[src/rtl/uart_tx_queue.sv]
// Byte FIFO plus drain sequencer that feeds uart_tx one frame at a time over the
// send_trig/send_data/tx_bsy handshake, with post-frame gap and trigger retry.
module uart_tx_queue #(
    parameter int DEPTH_BITS   = 4,
    parameter int GAP_CYCLES   = 2,
    parameter int TRIG_TIMEOUT = 8
) (
    input  logic                  clk,
    input  logic                  rst,
    input  logic                  wr_en,
    input  logic [7:0]            wr_data,
    input  logic                  flush,
    output logic                  full,
    output logic                  empty,
    output logic [DEPTH_BITS:0]   count,
    output logic                  overflow,
    output logic                  idle,
    output logic                  send_trig,
    output logic [7:0]            send_data,
    input  logic                  tx_bsy,
    output logic [15:0]           bytes_sent,
    output logic [7:0]            retries
);

    localparam int DEPTH = 1 << DEPTH_BITS;
    localparam int CW    = DEPTH_BITS + 1;

    typedef enum logic [2:0] {
        S_IDLE,
        S_LOAD,
        S_WAIT_HI,
        S_WAIT_LO,
        S_GAP
    } state_e;

    state_e                r_state;
    state_e                w_state_nxt;

    logic [7:0]            r_mem [DEPTH];
    logic [DEPTH_BITS-1:0] r_wr_ptr;
    logic [DEPTH_BITS-1:0] r_rd_ptr;
    logic [CW-1:0]         r_count;
    logic [CW-1:0]         w_count_nxt;
    logic                  r_full;
    logic                  r_empty;
    logic                  r_overflow;
    logic [7:0]            r_rd_data;
    logic                  r_send_trig;
    logic [7:0]            r_send_data;
    logic [15:0]           r_bytes_sent;
    logic [7:0]            r_retries;
    logic [15:0]           r_cnt;

    logic                  w_push;
    logic                  w_pop;
    logic                  w_load;
    logic                  w_trig;
    logic                  w_retry;
    logic                  w_done;
    logic                  w_cnt_clr;
    logic                  w_cnt_inc;

    // Full comes from the registered count, so a same-cycle pop never makes room.
    assign w_push = wr_en & ~r_full & ~flush;

    // NOTE: sequential state uses non-blocking assignments so every register samples pre-edge values.
    always_ff @(posedge clk) begin
        if (rst) r_state <= S_IDLE;
        else     r_state <= w_state_nxt;
    end

    // NOTE: each always_comb assigns defaults first so no path can infer a latch.
    always_comb begin
        w_state_nxt = r_state;
        case (r_state)
            S_IDLE:    if ((r_count != '0) && !flush) w_state_nxt = S_LOAD;
            S_LOAD:    if (!tx_bsy) w_state_nxt = S_WAIT_HI;
            S_WAIT_HI: if (tx_bsy) w_state_nxt = S_WAIT_LO;
            S_WAIT_LO: if (!tx_bsy) w_state_nxt = (GAP_CYCLES == 0) ? S_IDLE : S_GAP;
            S_GAP:     if (r_cnt == 16'(GAP_CYCLES - 1)) w_state_nxt = S_IDLE;
            default:   w_state_nxt = S_IDLE;
        endcase
    end

    always_comb begin
        w_pop     = 1'b0;
        w_load    = 1'b0;
        w_trig    = 1'b0;
        w_retry   = 1'b0;
        w_done    = 1'b0;
        w_cnt_clr = 1'b0;
        w_cnt_inc = 1'b0;
        case (r_state)
            S_IDLE: w_pop = (r_count != '0) & ~flush;
            S_LOAD: begin
                w_load = 1'b1;
                if (!tx_bsy) begin
                    w_trig    = 1'b1;
                    w_cnt_clr = 1'b1;
                end
            end
            S_WAIT_HI: begin
                if (!tx_bsy) begin
                    if (r_cnt == 16'(TRIG_TIMEOUT - 1)) begin
                        w_trig    = 1'b1;
                        w_retry   = 1'b1;
                        w_cnt_clr = 1'b1;
                    end else begin
                        w_cnt_inc = 1'b1;
                    end
                end
            end
            S_WAIT_LO: begin
                if (!tx_bsy) begin
                    w_done    = 1'b1;
                    w_cnt_clr = 1'b1;
                end
            end
            S_GAP:   w_cnt_inc = 1'b1;
            default: ;
        endcase
    end

    always_comb begin
        w_count_nxt = r_count;
        if (flush)                w_count_nxt = '0;
        else if (w_push && !w_pop) w_count_nxt = r_count + CW'(1);
        else if (!w_push && w_pop) w_count_nxt = r_count - CW'(1);
    end

    always_ff @(posedge clk) begin
        if (rst) begin
            r_wr_ptr   <= '0;
            r_rd_ptr   <= '0;
            r_count    <= '0;
            r_full     <= 1'b0;
            r_empty    <= 1'b1;
            r_overflow <= 1'b0;
        end else begin
            r_count <= w_count_nxt;
            r_full  <= (w_count_nxt == CW'(DEPTH));
            r_empty <= (w_count_nxt == '0);
            if (flush) begin
                r_rd_ptr <= r_wr_ptr;
            end else begin
                if (w_push) r_wr_ptr <= r_wr_ptr + DEPTH_BITS'(1);
                if (w_pop)  r_rd_ptr <= r_rd_ptr + DEPTH_BITS'(1);
            end
            if (wr_en && r_full && !flush) r_overflow <= 1'b1;
        end
    end

    // NOTE: storage is not reset; only slots between the pointers are ever read.
    always_ff @(posedge clk) begin
        if (w_push) r_mem[r_wr_ptr] <= wr_data;
        if (w_pop)  r_rd_data <= r_mem[r_rd_ptr];
    end

    always_ff @(posedge clk) begin
        if (rst) begin
            r_send_trig  <= 1'b0;
            r_send_data  <= 8'h00;
            r_cnt        <= '0;
            r_bytes_sent <= '0;
            r_retries    <= '0;
        end else begin
            r_send_trig <= w_trig;
            if (w_load) r_send_data <= r_rd_data;
            if (w_cnt_clr)      r_cnt <= '0;
            else if (w_cnt_inc) r_cnt <= r_cnt + 16'd1;
            if (w_done) r_bytes_sent <= r_bytes_sent + 16'd1;
            if (w_retry && (r_retries != 8'hFF)) r_retries <= r_retries + 8'd1;
        end
    end

    assign full       = r_full;
    assign empty      = r_empty;
    assign count      = r_count;
    assign overflow   = r_overflow;
    assign idle       = r_empty & (r_state == S_IDLE);
    assign send_trig  = r_send_trig;
    assign send_data  = r_send_data;
    assign bytes_sent = r_bytes_sent;
    assign retries    = r_retries;

endmodule

[config.mk]
export PLATFORM = ihp-sg13g2
export DESIGN_NAME = uart_tx_queue
export DESIGN_NICKNAME = d
export VERILOG_FILES = /design/src/rtl/uart_tx_queue.sv
export SDC_FILE = /design/constraint.sdc
export NUM_CORES = 1
export LEC_CHECK = 0
export BUFFER_PORTS_ARGS = -buffer_cell sg13g2_buf_2
export CAP_MARGIN = 20
export CORE_ASPECT_RATIO = 0.75
export CORE_MARGIN = 18
export CORE_UTILIZATION = 45
export DETAILED_ROUTE_END_ITERATION = 6
export PLACE_DENSITY = 0.76
export SLEW_MARGIN = 5
export SYNTH_ARGS = -nofsm -noshare
export SYNTH_HDL_FRONTEND = slang
export SYNTH_SLANG_ARGS = --single-unit
export TNS_END_PERCENT = 100
[constraint.sdc]
create_clock -name clk -period 1.05 [get_ports clk]
set_input_delay 0 -clock clk [delete_from_list [all_inputs] [get_ports clk]]
set_output_delay 0 -clock clk [all_outputs]
set_load 0.02 [all_outputs]
Yosys cells after proc, flatten, opt, wreduce, memory -nomap -nowiden
Memory sizes are Yosys's and may differ from the RTL's. A register that Yosys moved wholly into a read port is not among the register bits.
Cells that the tools add are included.
{"block": "op_classes", "addsub": 7, "eq_ne": 13, "n_mux": 25, "bitwise": 6, "reduce_logical": 17}
{"cell": "adder 16 x 1 -> 16 bit, second input constant", "n": 2}
{"cell": "equality test 16 x 1 -> 1 bit, second input constant", "n": 1}
{"cell": "equality test 16 x 3 -> 1 bit, second input constant", "n": 1}
{"cell": "2-to-1 mux 3 bit", "n": 5}
{"cell": "2-to-1 mux 5 bit", "n": 3}
{"cell": "case mux 3 bit (5 select lines)", "n": 1}
{"cell": "2-to-1 mux 1 bit", "n": 11}
{"cell": "inequality test 2 bit, second input constant", "n": 5}
{"cell": "adder 4 x 1 -> 4 bit, second input constant", "n": 2}
{"cell": "adder 8 x 1 -> 8 bit, second input constant", "n": 1}
{"cell": "2-to-1 mux 4 bit", "n": 2}
{"cell": "inequality test 8 bit, second input constant", "n": 1}
{"cell": "equality test 3 x 2 -> 1 bit, second input constant", "n": 2}
{"cell": "logical AND 1 bit", "n": 6}
{"cell": "case mux 1 bit (2 select lines)", "n": 3}
{"cell": "adder 5 x 1 -> 5 bit, second input constant", "n": 1}
{"cell": "equality test 5 bit, second input constant", "n": 1}
{"cell": "zero test 5 bit", "n": 1}
{"cell": "AND reduction 5 bit", "n": 1}
{"cell": "nonzero test 5 bit", "n": 1}
{"cell": "subtractor 5 x 1 -> 5 bit, second input constant", "n": 1}
{"cell": "bitwise AND 1 bit", "n": 4}
{"cell": "OR reduction 2 bit", "n": 2}
{"cell": "equality test 3 x 1 -> 1 bit, second input constant", "n": 1}
{"cell": "other kinds (6)", "n": 9}
{"block": "word_totals", "ff_bits": 68, "ramBits": 128, "in_bits": 13, "word_cells": 81, "mem_count": 1}
{"name": "r_mem", "depth": 16, "word_bits": 8, "rd": 1, "rd_ports_with_merged_regs": 1, "write_ports": 1, "line_no": "39", "text": "logic [7:0] r_mem [DEPTH];"}

Longest topological paths before layout
Gate-level depths: netlist of the first run.
{"block": "depth", "ltp_word": 9, "depth_mapped": 8}

Worst setup path after synthesis of the first run
Ideal clock, no wire load.
{"block": "synth_path", "path_kind": "flip-flop to flip-flop", "start": "register r_full (netlist: full)", "end": "memory r_mem[15][0]", "t_arrival_ns": 1.065, "setup_slack_ns": -0.137, "stages_incl_launch_ff": 8, "n_path_buf": 2, "path_cell_list": "dfrbpq_1 nand2b_1 buf_4 nor2_2 nand4_1 nor2_1 buf_4 mux2_1"}
{"block": "synth_via", "elab_chain_len": 5}
{"element": "start: declaration", "line_no": "44", "text": "logic r_full;"}
{"element": "start signal: assignment", "line_no": "141", "text": "r_full <= (w_count_nxt == CW'(DEPTH));"}
{"element": "inverter 1 bit", "line_no": "64", "text": "assign w_push = wr_en & ~r_full & ~flush;"}
{"element": "bitwise AND 1 bit (2 in a row)", "line_no": "64"}
{"element": "2-to-1 mux 1 bit", "line_no": "155", "text": "if (w_push) r_mem[r_wr_ptr] <= wr_data;"}
{"element": "2-to-1 mux 1 bit (not written as such)", "line_no": "155"}
{"element": "end: declaration", "line_no": "39"}
No other way between the ends.

Worst setup path in the final report of the first run
{"block": "layout_path", "start": "register r_cnt[2]", "end": "register r_cnt[15]"}
{"block": "layout_via", "elab_chain_len": 5}
{"element": "start: declaration", "line_no": "52", "text": "logic [15:0] r_cnt;"}
{"element": "start signal: assignment", "line_no": "170", "text": "else if (w_cnt_inc) r_cnt <= r_cnt + 16'd1;"}
{"element": "equality test 16 x 3 -> 1 bit", "line_no": "104", "text": "if (r_cnt == 16'(TRIG_TIMEOUT - 1)) begin"}
{"element": "2-to-1 mux 1 bit", "line_no": "104"}
{"element": "2-to-1 mux 1 bit", "line_no": "103", "text": "if (!tx_bsy) begin"}
{"element": "case mux 1 bit (2 select lines)", "line_no": "93", "text": "case (r_state)"}
{"element": "OR reduction 2 bit (no source line)"}
Parallel ways exist; a longest one is shown, timed or not.
A chain may end at the register's enable or synchronous reset.

==> results of run 1 <==
==> repair_timing <==
item                                    4_1_cts  5_1_grt
resized for setup                            90       93
endpoints found under the setup margin      194      198
hold buffers                                  9        0
hold endpoints to repair                     25        0
setup buffers                                23       28
pin swaps                                    50       62
==> placed cells by master, fill, tap and decap left out, types with 9 or more instances in the layout <==
cell	synthesis	routed
sg13g2_tiehi	1	204
sg13g2_dfrbpq_1	204	186
sg13g2_mux2_1	144	144
sg13g2_buf_1	37	133
sg13g2_buf_2	25	96
sg13g2_buf_8	5	61
sg13g2_nor2_1	66	47
sg13g2_o21ai_1	37	37
sg13g2_nand2_1	53	34
sg13g2_buf_16	0	34
sg13g2_mux4_1	31	31
sg13g2_a21oi_2	2	24
sg13g2_xnor2_1	22	22
sg13g2_nor2_2	2	21
sg13g2_nand3_1	21	21
sg13g2_inv_1	21	20
sg13g2_nand2_2	0	19
sg13g2_a21oi_1	40	18
sg13g2_dfrbpq_2	0	18
sg13g2_nor3_2	5	16
sg13g2_nor4_2	5	15
sg13g2_nor3_1	23	12
sg13g2_xor2_1	12	12
sg13g2_nand4_1	10	10
sg13g2_or3_1	10	10
sg13g2_buf_4	14	10
sg13g2_dlygate4sd3_1	0	9
==> logic make-up (layout without fill, tap and decap cells) <==
| kind of cell | after synthesis | in the layout | synth area share |
|---|---|---|---|
| flops | 204 | 204 | 0.5421 |
| simple gates | 254 | 254 | 0.1289 |
| compound gates | 87 | 87 | 0.04507 |
| mux | 175 | 175 | 0.2058 |
| buf+inv | 103 | 366 | 0.05089 |
| xor+xnor | 34 | 34 | 0.02677 |
| other cells | 1 | 204 | 0.0003937 |
==> stage by stage <==
step	instances	hold WS [ns]	instance area, sq um
detailed placement	1240	0.2188	21750
CTS	1305	0.03177	24070
global placement	1240	0.2198	21750
floorplan	1061	0.1588	20130
finish	1324	0.04391	24710
global route	1324	0.04700	24710
==> power by group through the flow <==
| stage | Combinational, mW | Clock [mW] | Sequential, mW |
|---|---|---|---|
| 6_report | 1.24 | 6.47 | 11.3 |
| 2_1_floorplan | 0.801 | 0 | 11.4 |
| 5_1_grt | 1.34 | 6.83 | 11.4 |
| 3_5_place_dp | 1.07 | 0 | 11.4 |
| 4_1_cts | 1.17 | 6.54 | 11.3 |
| 3_3_place_gp | 1.05 | 0 | 11.4 |
==> layer usage <==
layer | global-route usage | vias up | share of wire
Metal1 | - | 3956 | -
Metal2 | 0.1873 | 3358 | 0.53
Metal3 | 0.1326 | 134 | 0.45
Metal5 | 0 | - | 0
Metal4 | 0 | 0 | 0.020
==> worst register-to-register path, stage by stage, from the launching register on <==
cell	delay (ns)
sg13g2_dfrbpq_1	0.19
sg13g2_nand3_1	0.15
sg13g2_buf_1	0.11
sg13g2_or4_1	0.22
sg13g2_o21ai_1	0.15
sg13g2_buf_4	0.17
sg13g2_nor2_2	0.04
sg13g2_mux2_1	0.11
==> path summary, 6_finish.rpt <==
path / start / to / cells past startpoint
max: r_cnt[2]$_SDFFE_PP0P_ / r_cnt[15]$_SDFFE_PP0P_ / 7
min: flush / r_rd_ptr[0]$_SDFFE_PP0P_ / 4
max reg2reg: r_cnt[2]$_SDFFE_PP0P_ / r_cnt[15]$_SDFFE_PP0P_ / 7
min reg2reg: send_data[1]$_SDFFE_PP0P_ / send_data[1]$_SDFFE_PP0P_ / 2
==> flip-flops by register name, indices dropped and copies added, names as in the netlist, 3 cells and up <==
signal      cells
bytes_sent     16
count           5
r_cnt          16
r_mem         128
r_rd_data       8
r_rd_ptr        4
r_state         3
r_wr_ptr        4
retries         8
send_data       8
==> final cells by class <==
| cell class | instances | area (sq um) | area share |
|---|---|---|---|
| Inverter | 22 | 123.4 | 0.004993 |
| Clock inverter | 1 | 10.89 | 0.0004406 |
| Timing Repair Buffer | 310 | 3721 | 0.1506 |
| Multi-Input combinational cell | 550 | 7958 | 0.3221 |
| Clock buffer | 33 | 1388 | 0.05618 |
| Sequential cell | 204 | 10030 | 0.4058 |
| Tie cell | 204 | 1481 | 0.05992 |
==> impl_metrics.ini, run 1 <==
[worst_setup_path]
worst_setup_path_end_kind = flop
critPathRequiredTime_ns = 1.23
critical_path.n_buffers_inverters = 2
slowest_cell_on_the_critical_path = sg13g2_or4_1
cp_max_fanout = 5
cp_data_arrival_time_ns = 1.43
r2r_slack_ns = -0.20
slowest_delay_ns = 0.22
criticalPathCategory = flop to flop
path_cells = nand3_1 > buf_1 > or4_1 > o21ai_1 > buf_4 > nor2_2 > mux2_1
worstSetupStartpointType = flop
critical_path.top_delay_family = simple AND/OR/NAND/NOR gates

[clock_tree]
cts-buffers-inserted = 31
cts_tree = done
clk_transition_reported_paths_ns = 0.03
cts.path.max_buffers = 3
cts_max_level = 2
insertion_delay_ns = 0.30
cts.sink_count = 204
cts_root_buffer = sg13g2_buf_8

[logic_synthesis]
postSynthAreaPerCell_sq_um = 21.49
postSynthCellCount = 858
synth-seq-cells = 204
yosys.area.top_type = sg13g2_dfrbpq_1
netlist.area_leader.share = 0.5421
synth_top_flop_cell = sg13g2_dfrbpq_1
yosys_warns = 1
post-synth-top-count-cell = sg13g2_dfrbpq_1
post_synth_most_frequent_cells = 204 x sg13g2_dfrbpq_1, 144 x sg13g2_mux2_1, 66 x sg13g2_nor2_1, 53 x sg13g2_nand2_1, 40 x sg13g2_a21oi_1
post_synth_main_area_contributors = sg13g2_dfrbpq_1 54%, sg13g2_mux2_1 14%, sg13g2_mux4_1 6.4%
number_of_distinct_library_cells_after_synthesis = 38
seq_area_frac_synth = 0.5421
combined_area_of_all_synthesized_cells_sq_um = 18430

[global_route]
first_global_vias = 7901
grt_pass1_wl_mm = 53.46
global_route_overflow = 0
grt_usage = 0.07861
grt_max_degree = 9
antenna_found_initial = 0

[sta]
skew_ns = 0.003592
final-max-slew-violation-count = 0
tightest_slew_ns = 0.2738
slew_limit_headroom = 0.8908
finalHoldViolations = 0
period_utilisation_layout = 1.186
max_freq_mhz = 803.1
layout_setup_ws_ns = -0.1952
rsz0062_at_grt = true
setup_viol = 175
timing.setup.tns_ns = -13.96
number_of_max_fanout_violations_in_the_final_report = 0
layout_min_cycle_time_ns = 1.245

[final_layout]
design.final.nets = 1336
synthToLayoutAreaGrowth_pct = 34.04
num-fill-cells = 1905
drive_gt1_frac = 0.2462
n_antenna_cell = 0
final_core_utilization = 0.6091

[routing]
routed-via-count = 7448
detail_route.wirelength_mm = 35.17
route.antenna.remaining_nets = 0
vias_per_cell = 5.625
drt_first_iter_violations = 331
routed-wl-metal4_um = 720
route.metal3.wl_mm = 15.93
route.detailed.drc = 0
routed_wire_length_per_instance_um = 26.57
route.layer.metal2.wl_mm = 18.53
detailedRoute.firstPassIterationCount = 4

[outcome]
run_status = finished, violations left
failed_checks = negative setup slack

[floorplanning]
floorplan.die_area_sq_um = 56980
placeableCoreArea_sq_um = 40560
io-pin-count = 55
initial_core_util = 0.4545
placementRows = 46
die_h_um = 211.3
taps = 0
die_width_um = 269.7

[pwr]
power.clock.fraction = 0.340
max-vdd-ir-drop_mv = 12.34
power.leakage_nw = 1198
switching_share = 0.1572
share_seq_of_total_power = 0.595
power.share.combinational = 0.065
switchingPower_mw = 2.993
power_report.internal_total_mw = 16.05
cellPowerDensity_nw_per_um2 = 770.7
report.power.total_mw = 19.04

[worst_hold_path]
min_path_type = input pin to flop

[job]
max_cap_viols = 0

[placed_design]
pre_cts_ws_ns = -0.2015
dp.final_hpwl_mm = 25.04
port-buffer-count = 54
gpl_congestion = 0.4420
(Power assumes the default switching activity.)
==> run 2: changes to the inputs <==
--- a/config.mk
+++ b/config.mk
@@ -5,6 +5,7 @@
 export SDC_FILE = /design/constraint.sdc
 export NUM_CORES = 1
 export LEC_CHECK = 0
+export ABC_AREA = 1
 export BUFFER_PORTS_ARGS = -buffer_cell sg13g2_buf_2
 export CAP_MARGIN = 20
 export CORE_ASPECT_RATIO = 0.75
==> run 2 against run 1 <==
Combinational power increased by 88%. Register-to-register slack lost 0.17 ns. Sequential cell count unchanged. Final area is 4.3% higher. The run still ends with negative setup slack unresolved. Count of clock-buffer cells in the layout stayed put. Sequential power hardly changed. Hold slack got worse by 0.025 ns. Non-clock buffer count grew 73. Wire length up 20%. Via count up 29%. Clock power rose by 0.9%. Setup slack got worse by 0.17 ns.
==> impl_metrics.ini, run 2 <==
[outcome]
run_status = finished, violations left
failed_checks = negative setup slack

[floorplanning]
floorplan.die_area_sq_um = 55050
placementRows = 45
die_h_um = 207.7
initial_core_util = 0.4554
die_width_um = 265.0
taps = 0
io-pin-count = 55
placeableCoreArea_sq_um = 38860

[sta]
slew_limit_headroom = 0.8876
final-max-slew-violation-count = 0
rsz0062_at_grt = true
layout_min_cycle_time_ns = 1.416
max_freq_mhz = 706.3
layout_setup_ws_ns = -0.3659
finalHoldViolations = 0
period_utilisation_layout = 1.348
skew_ns = 0.01584
number_of_max_fanout_violations_in_the_final_report = 0
tightest_slew_ns = 0.2819
setup_viol = 188

[final_layout]
finish.cell_count_without_fillers = 1683
final_core_utilization = 0.6634
synthToLayoutAreaGrowth_pct = 45.68
most-common-layout-cells = 204 x sg13g2_tiehi, 188 x sg13g2_dfrbpq_1, 173 x sg13g2_nand2_1
n_antenna_cell = 0
largest_register_ff_count = 128
design.final.nets = 1695
drive_gt1_frac = 0.2745
regMostFlops = r_mem
layout_commonest_cell = sg13g2_tiehi
num-fill-cells = 1680

[routing]
routed_wire_length_per_instance_um = 25.17
route.antenna.remaining_nets = 0
detail_route.wirelength_mm = 42.36
vias_per_cell = 5.692
route.detailed.drc = 0
detailedRoute.firstPassIterationCount = 4
routed-via-count = 9579
drt_first_iter_violations = 492

[clock_tree]
cts.sink_count = 204
insertion_delay_ns = 0.31
cts-buffers-inserted = 31
clk_transition_reported_paths_ns = 0.03
cts_max_level = 2
cts_tree = done
cts_root_buffer = sg13g2_buf_8
cts.path.max_buffers = 3

[global_route]
global_route.peak_usage_layer = Metal2
global_route_overflow = 0
groute.layer.metal2.usage = 0.2303
antenna_found_initial = 0
grt_pass1_wl_mm = 61.88
globalRoutemetal4Util = 0.001194
grtUsagemetal3 = 0.1534
grt_max_degree = 9
grt_usage = 0.09419
first_global_vias = 9438

[logic_synthesis]
yosys.area.top_type = sg13g2_dfrbpq_1
post-synth-top-count-cell = sg13g2_nand2_1
postSynthAreaPerCell_sq_um = 15.55
post_synth_main_area_contributors = sg13g2_dfrbpq_1 56%, sg13g2_nand2_1 10%, sg13g2_o21ai_1 8.2%
seq_area_frac_synth = 0.5647
yosys_warns = 1
postSynthCellCount = 1138
synth_top_flop_cell = sg13g2_dfrbpq_1
number_of_distinct_library_cells_after_synthesis = 29
combined_area_of_all_synthesized_cells_sq_um = 17700
synth-seq-cells = 204
post_synth_most_frequent_cells = 254 x sg13g2_nand2_1, 204 x sg13g2_dfrbpq_1, 159 x sg13g2_o21ai_1, 89 x sg13g2_inv_1, 81 x sg13g2_a21oi_1
netlist.area_leader.share = 0.5647

[placed_design]
gpl_congestion = 0.4714
dp.final_hpwl_mm = 28.68
dp.cells = 1587
port-buffer-count = 54
pre_cts_ws_ns = -0.4350

[worst_hold_path]
min_path_type = input pin to flop

[pwr]
cellPowerDensity_nw_per_um2 = 787.7
power.leakage_nw = 1047
max-vdd-ir-drop_mv = 11.33

[worst_setup_path]
worstSetupStartpointType = flop
worst_setup_path_end_kind = flop
critPathRequiredTime_ns = 1.22
cp_max_fanout = 4
criticalPathCategory = flop to flop
cp_data_arrival_time_ns = 1.59

[job]
max_cap_viols = 0
==> run 2: cells by family (layout without fill, tap and decap cells) <==
kind of cell,after synthesis,count (layout),synth area share
and+or+nand+nor,479,479,0.2167
DFF,204,204,0.5647
xor gates and xnor gates,19,19,0.01558
buffers and inverters,165,507,0.05895
muxes,1,1,0.001025
AOI/OAI and AO/OA,269,269,0.1426
other,1,204,0.0004101
==> run 2: power breakdown <==
| part | internal, mW | switching (mW) |
|---|---|---|
| sequential | 11.2 | 0.207 |
| clock | 4.21 | 2.32 |
| combinational | 0.971 | 1.35 |
==> run 2: repair_timing <==
item | CTS | global route
hold buffers | 4 | 0
resized for setup | 186 | 134
pin swaps | 69 | 54
gates cloned | 0 | 0
setup buffers | 91 | 32
endpoints found under the setup margin | 186 | 195
hold endpoints to repair | 6 | 0
==> run 2: layout make-up <==
cell class	instances	area [sq um]	share of cell area
tie cells	204	1481	0.05742
inverters	90	557.0	0.02160
flip-flops and latches	204	10020	0.3887
clock inverters	1	10.89	0.0004222
repair buffers	383	4868	0.1888
multi-input cells	768	7455	0.2892
clock buffers	33	1388	0.05384
==> run 2: stage by stage <==
| stage | area, sq um | TNS (ns) | power, mW | hold slack, ns |
|---|---|---|---|---|
| global route | 25780 | -45.19 | 20.80 | 0.02157 |
| global placement | 21930 | -14.77 | 13.24 | 0.1605 |
| finish | 25780 | -32.36 | 20.31 | 0.01888 |
| CTS | 24820 | -22.10 | 20.00 | 0.002669 |
| detailed placement | 21930 | -21.49 | 13.32 | 0.1607 |
| floorplan | 19590 | -4.191 | 12.59 | 0.1140 |
==> run 2: path summary, 6_finish.rpt <==
kind,start,to,slack [ns],cells past startpoint
worst max register to register,r_state[2]$_SDFFE_PP0P_,empty$_SDFF_PP1_,-0.37,13
worst min register to register,r_mem[4][6]$_DFFE_PP_,r_mem[4][6]$_DFFE_PP_,0.28,2
worst min-delay path,wr_data[1],r_mem[4][1]$_DFFE_PP_,0.02,3
worst max-delay path,r_state[2]$_SDFFE_PP0P_,empty$_SDFF_PP1_,-0.37,13
==> run 2: routing by layer <==
metal | part of all wire | routed length (um)
Metal3 | 0.42 | 17960
Metal4 | 0.048 | 2017
Metal2 | 0.53 | 22320
Metal5 | 0.0015 | 62
==> run 2: worst max-delay path, cell delays in order (launching register included) <==
cell	delay, ns
sg13g2_dfrbpq_2	0.20
sg13g2_buf_8	0.08
sg13g2_nor3_2	0.16
sg13g2_nand3_1	0.16
sg13g2_buf_2	0.12
sg13g2_nand2_2	0.07
sg13g2_nand2_2	0.07
sg13g2_nand2_2	0.04
sg13g2_nand2_2	0.05
sg13g2_nand3_1	0.05
sg13g2_nand2_1	0.07
sg13g2_nor2_2	0.08
sg13g2_nand3_1	0.10
sg13g2_nand2_1	0.05
==> run 3: changes to the inputs <==
--- a/config.mk
+++ b/config.mk
@@ -11,6 +11,7 @@
 export CORE_ASPECT_RATIO = 0.75
 export CORE_MARGIN = 18
 export CORE_UTILIZATION = 45
+export CTS_BUF_LIST = sg13g2_buf_16
 export DETAILED_ROUTE_END_ITERATION = 6
 export PLACE_DENSITY = 0.76
 export SLEW_MARGIN = 5
==> run 3 against run 2 <==
The run still ends with negative setup slack unresolved. Die area unchanged. Core utilization rose by 0.070 points. Setup slack worse by 0.0098 ns. Critical path depth is 3 lower. First-iteration DRC count rose by 15%. Sequential cell count unchanged. Critical endpoint is now bytes_sent[15]$_SDFFE_PP0P_. Largest cell class unchanged.
==> impl_metrics.ini, run 3 (synthesized netlist as in run 2, its figures left out) <==
[global_route]
antenna_found_initial = 0
grt_pass1_wl_mm = 61.59
globalRoutemetal4Util = 0.002069
grtUsagemetal3 = 0.1537
global_route.peak_usage_layer = Metal2
first_global_vias = 9396
global_route_overflow = 0
grt_max_degree = 9
grt_usage = 0.09358
groute.layer.metal2.usage = 0.2263

[sta]
layout_setup_ws_ns = -0.3757
number_of_max_fanout_violations_in_the_final_report = 0
max_freq_mhz = 701.4
setup_viol = 184
slew_limit_headroom = 0.8832
skew_ns = 0.005919
timing.hold.ws_ns = 0.04724
layout_min_cycle_time_ns = 1.426
timing.setup.tns_ns = -32.13
tightest_slew_ns = 0.2929
period_utilisation_layout = 1.358
final-max-slew-violation-count = 0
finalHoldViolations = 0
rsz0062_at_grt = true

[final_layout]
drive_gt1_frac = 0.2789
finish.instance_area_sq_um = 25810
synthToLayoutAreaGrowth_pct = 45.84
layout_commonest_cell = sg13g2_tiehi
most-common-layout-cells = 204 x sg13g2_tiehi, 188 x sg13g2_dfrbpq_1, 170 x sg13g2_nand2_1
multiInputGateArea_sq_um = 7463
num-fill-cells = 1688
ff_latch_area_sq_um = 10020
design.final.nets = 1690
largest_register_ff_count = 128
final_core_utilization = 0.6641
finish.cell_count_without_fillers = 1678
regMostFlops = r_mem
n_antenna_cell = 0

[clock_tree]
clk_transition_reported_paths_ns = 0.02
cts-buffers-inserted = 31
insertion_delay_ns = 0.25
cts_tree = done
cts_root_buffer = sg13g2_buf_16
cts.path.max_buffers = 3
cts_max_level = 2
cts.sink_count = 204

[floorplanning]
io-pin-count = 55
taps = 0
placeableCoreArea_sq_um = 38860
placementRows = 45
die_h_um = 207.7
initial_core_util = 0.4554
die_width_um = 265.0
floorplan.die_area_sq_um = 55050

[outcome]
run_status = finished, violations left
failed_checks = negative setup slack

[job]
max_cap_viols = 0

[routing]
detailedRoute.firstPassIterationCount = 5
route.detailed.drc = 0
route.antenna.remaining_nets = 0
drt_first_iter_violations = 564
detail_route.wirelength_mm = 42.40
routed_wire_length_per_instance_um = 25.27
routed-via-count = 9568
vias_per_cell = 5.702

[placed_design]
dp.cells = 1587
pre_cts_ws_ns = -0.4350
dp.final_hpwl_mm = 28.68
gpl_congestion = 0.4714
port-buffer-count = 54
placement.cell_area_sq_um = 21930

[pwr]
report.power.total_mw = 20.73
power.leakage_nw = 1044
cellPowerDensity_nw_per_um2 = 803.1
max-vdd-ir-drop_mv = 20.74

[worst_setup_path]
worstSetupStartpointType = flop
cp_max_fanout = 5
cp_data_arrival_time_ns = 1.55
worst_setup_path_end_kind = flop
length_in_cells_of_the_worst_reg_to_reg_path = 10
criticalPathCategory = flop to flop
critPathRequiredTime_ns = 1.18

[worst_hold_path]
worstHoldPathCells = 3
min_path_type = input pin to flop
==> run 3: changes by cell type in the layout (fill, tap and decap cells not counted), moves of 4 or more <==
cell | before | now
sg13g2_buf_1 | 169 | 162
sg13g2_buf_16 | 39 | 43
sg13g2_a21oi_2 | 42 | 36
sg13g2_buf_8 | 84 | 78
sg13g2_a21oi_1 | 39 | 45
sg13g2_buf_2 | 97 | 102
==> run 3: worst paths after layout <==
kind	slack (ns)	from	to
hold / removal	0.05	wr_data[4]	r_mem[3][4]$_DFFE_PP_
hold reg to reg	0.28	r_mem[0][6]$_DFFE_PP_	r_mem[0][6]$_DFFE_PP_
setup reg to reg	-0.38	r_state[2]$_SDFFE_PP0P_	bytes_sent[15]$_SDFFE_PP0P_
setup / recovery	-0.38	r_state[2]$_SDFFE_PP0P_	bytes_sent[15]$_SDFFE_PP0P_
==> run 3: cell type report <==
| class | instances | area share |
|---|---|---|
| clock buffer | 33 | 0.05800 |
| clock inverter | 1 | 0.0004218 |
| inverter | 90 | 0.02172 |
| multi-input combinational | 768 | 0.2891 |
| sequential | 204 | 0.3883 |
| tie | 204 | 0.05736 |
| timing repair buffer | 378 | 0.1850 |
==> run 3: worst max-delay path, stage by stage (launching register included) <==
cell	delay, ns
sg13g2_dfrbpq_2	0.20
sg13g2_inv_4	0.03
sg13g2_nand3_1	0.08
sg13g2_nor2_2	0.08
sg13g2_nand3_1	0.16
sg13g2_nor3_2	0.12
sg13g2_nand4_1	0.18
sg13g2_nor3_2	0.17
sg13g2_nand3_1	0.15
sg13g2_nand2b_2	0.05
sg13g2_nor2b_2	0.09
==> run 3: report_power, final <==
part	internal [mW]	switching, mW
clock network	4.58	2.33
registers	11.3	0.202
logic	1.01	1.36
==> run 3: repair_timing <==
| action | CTS | global route |
|---|---|---|
| endpoints found under the hold margin | 3 | 0 |
| setup buffers | 97 | 32 |
| pin swaps | 63 | 52 |
| gates resized for setup | 190 | 127 |
| hold buffers | 2 | 0 |
| setup endpoints to repair | 188 | 195 |
==> run 3: per-layer routing <==
layer	vias to the layer above	wire length, um	share of wire
Metal4	0	2297	0.054
Metal5	-	0	0
Metal2	4398	22240	0.52
Metal1	4813	-	-
Metal3	357	17860	0.42
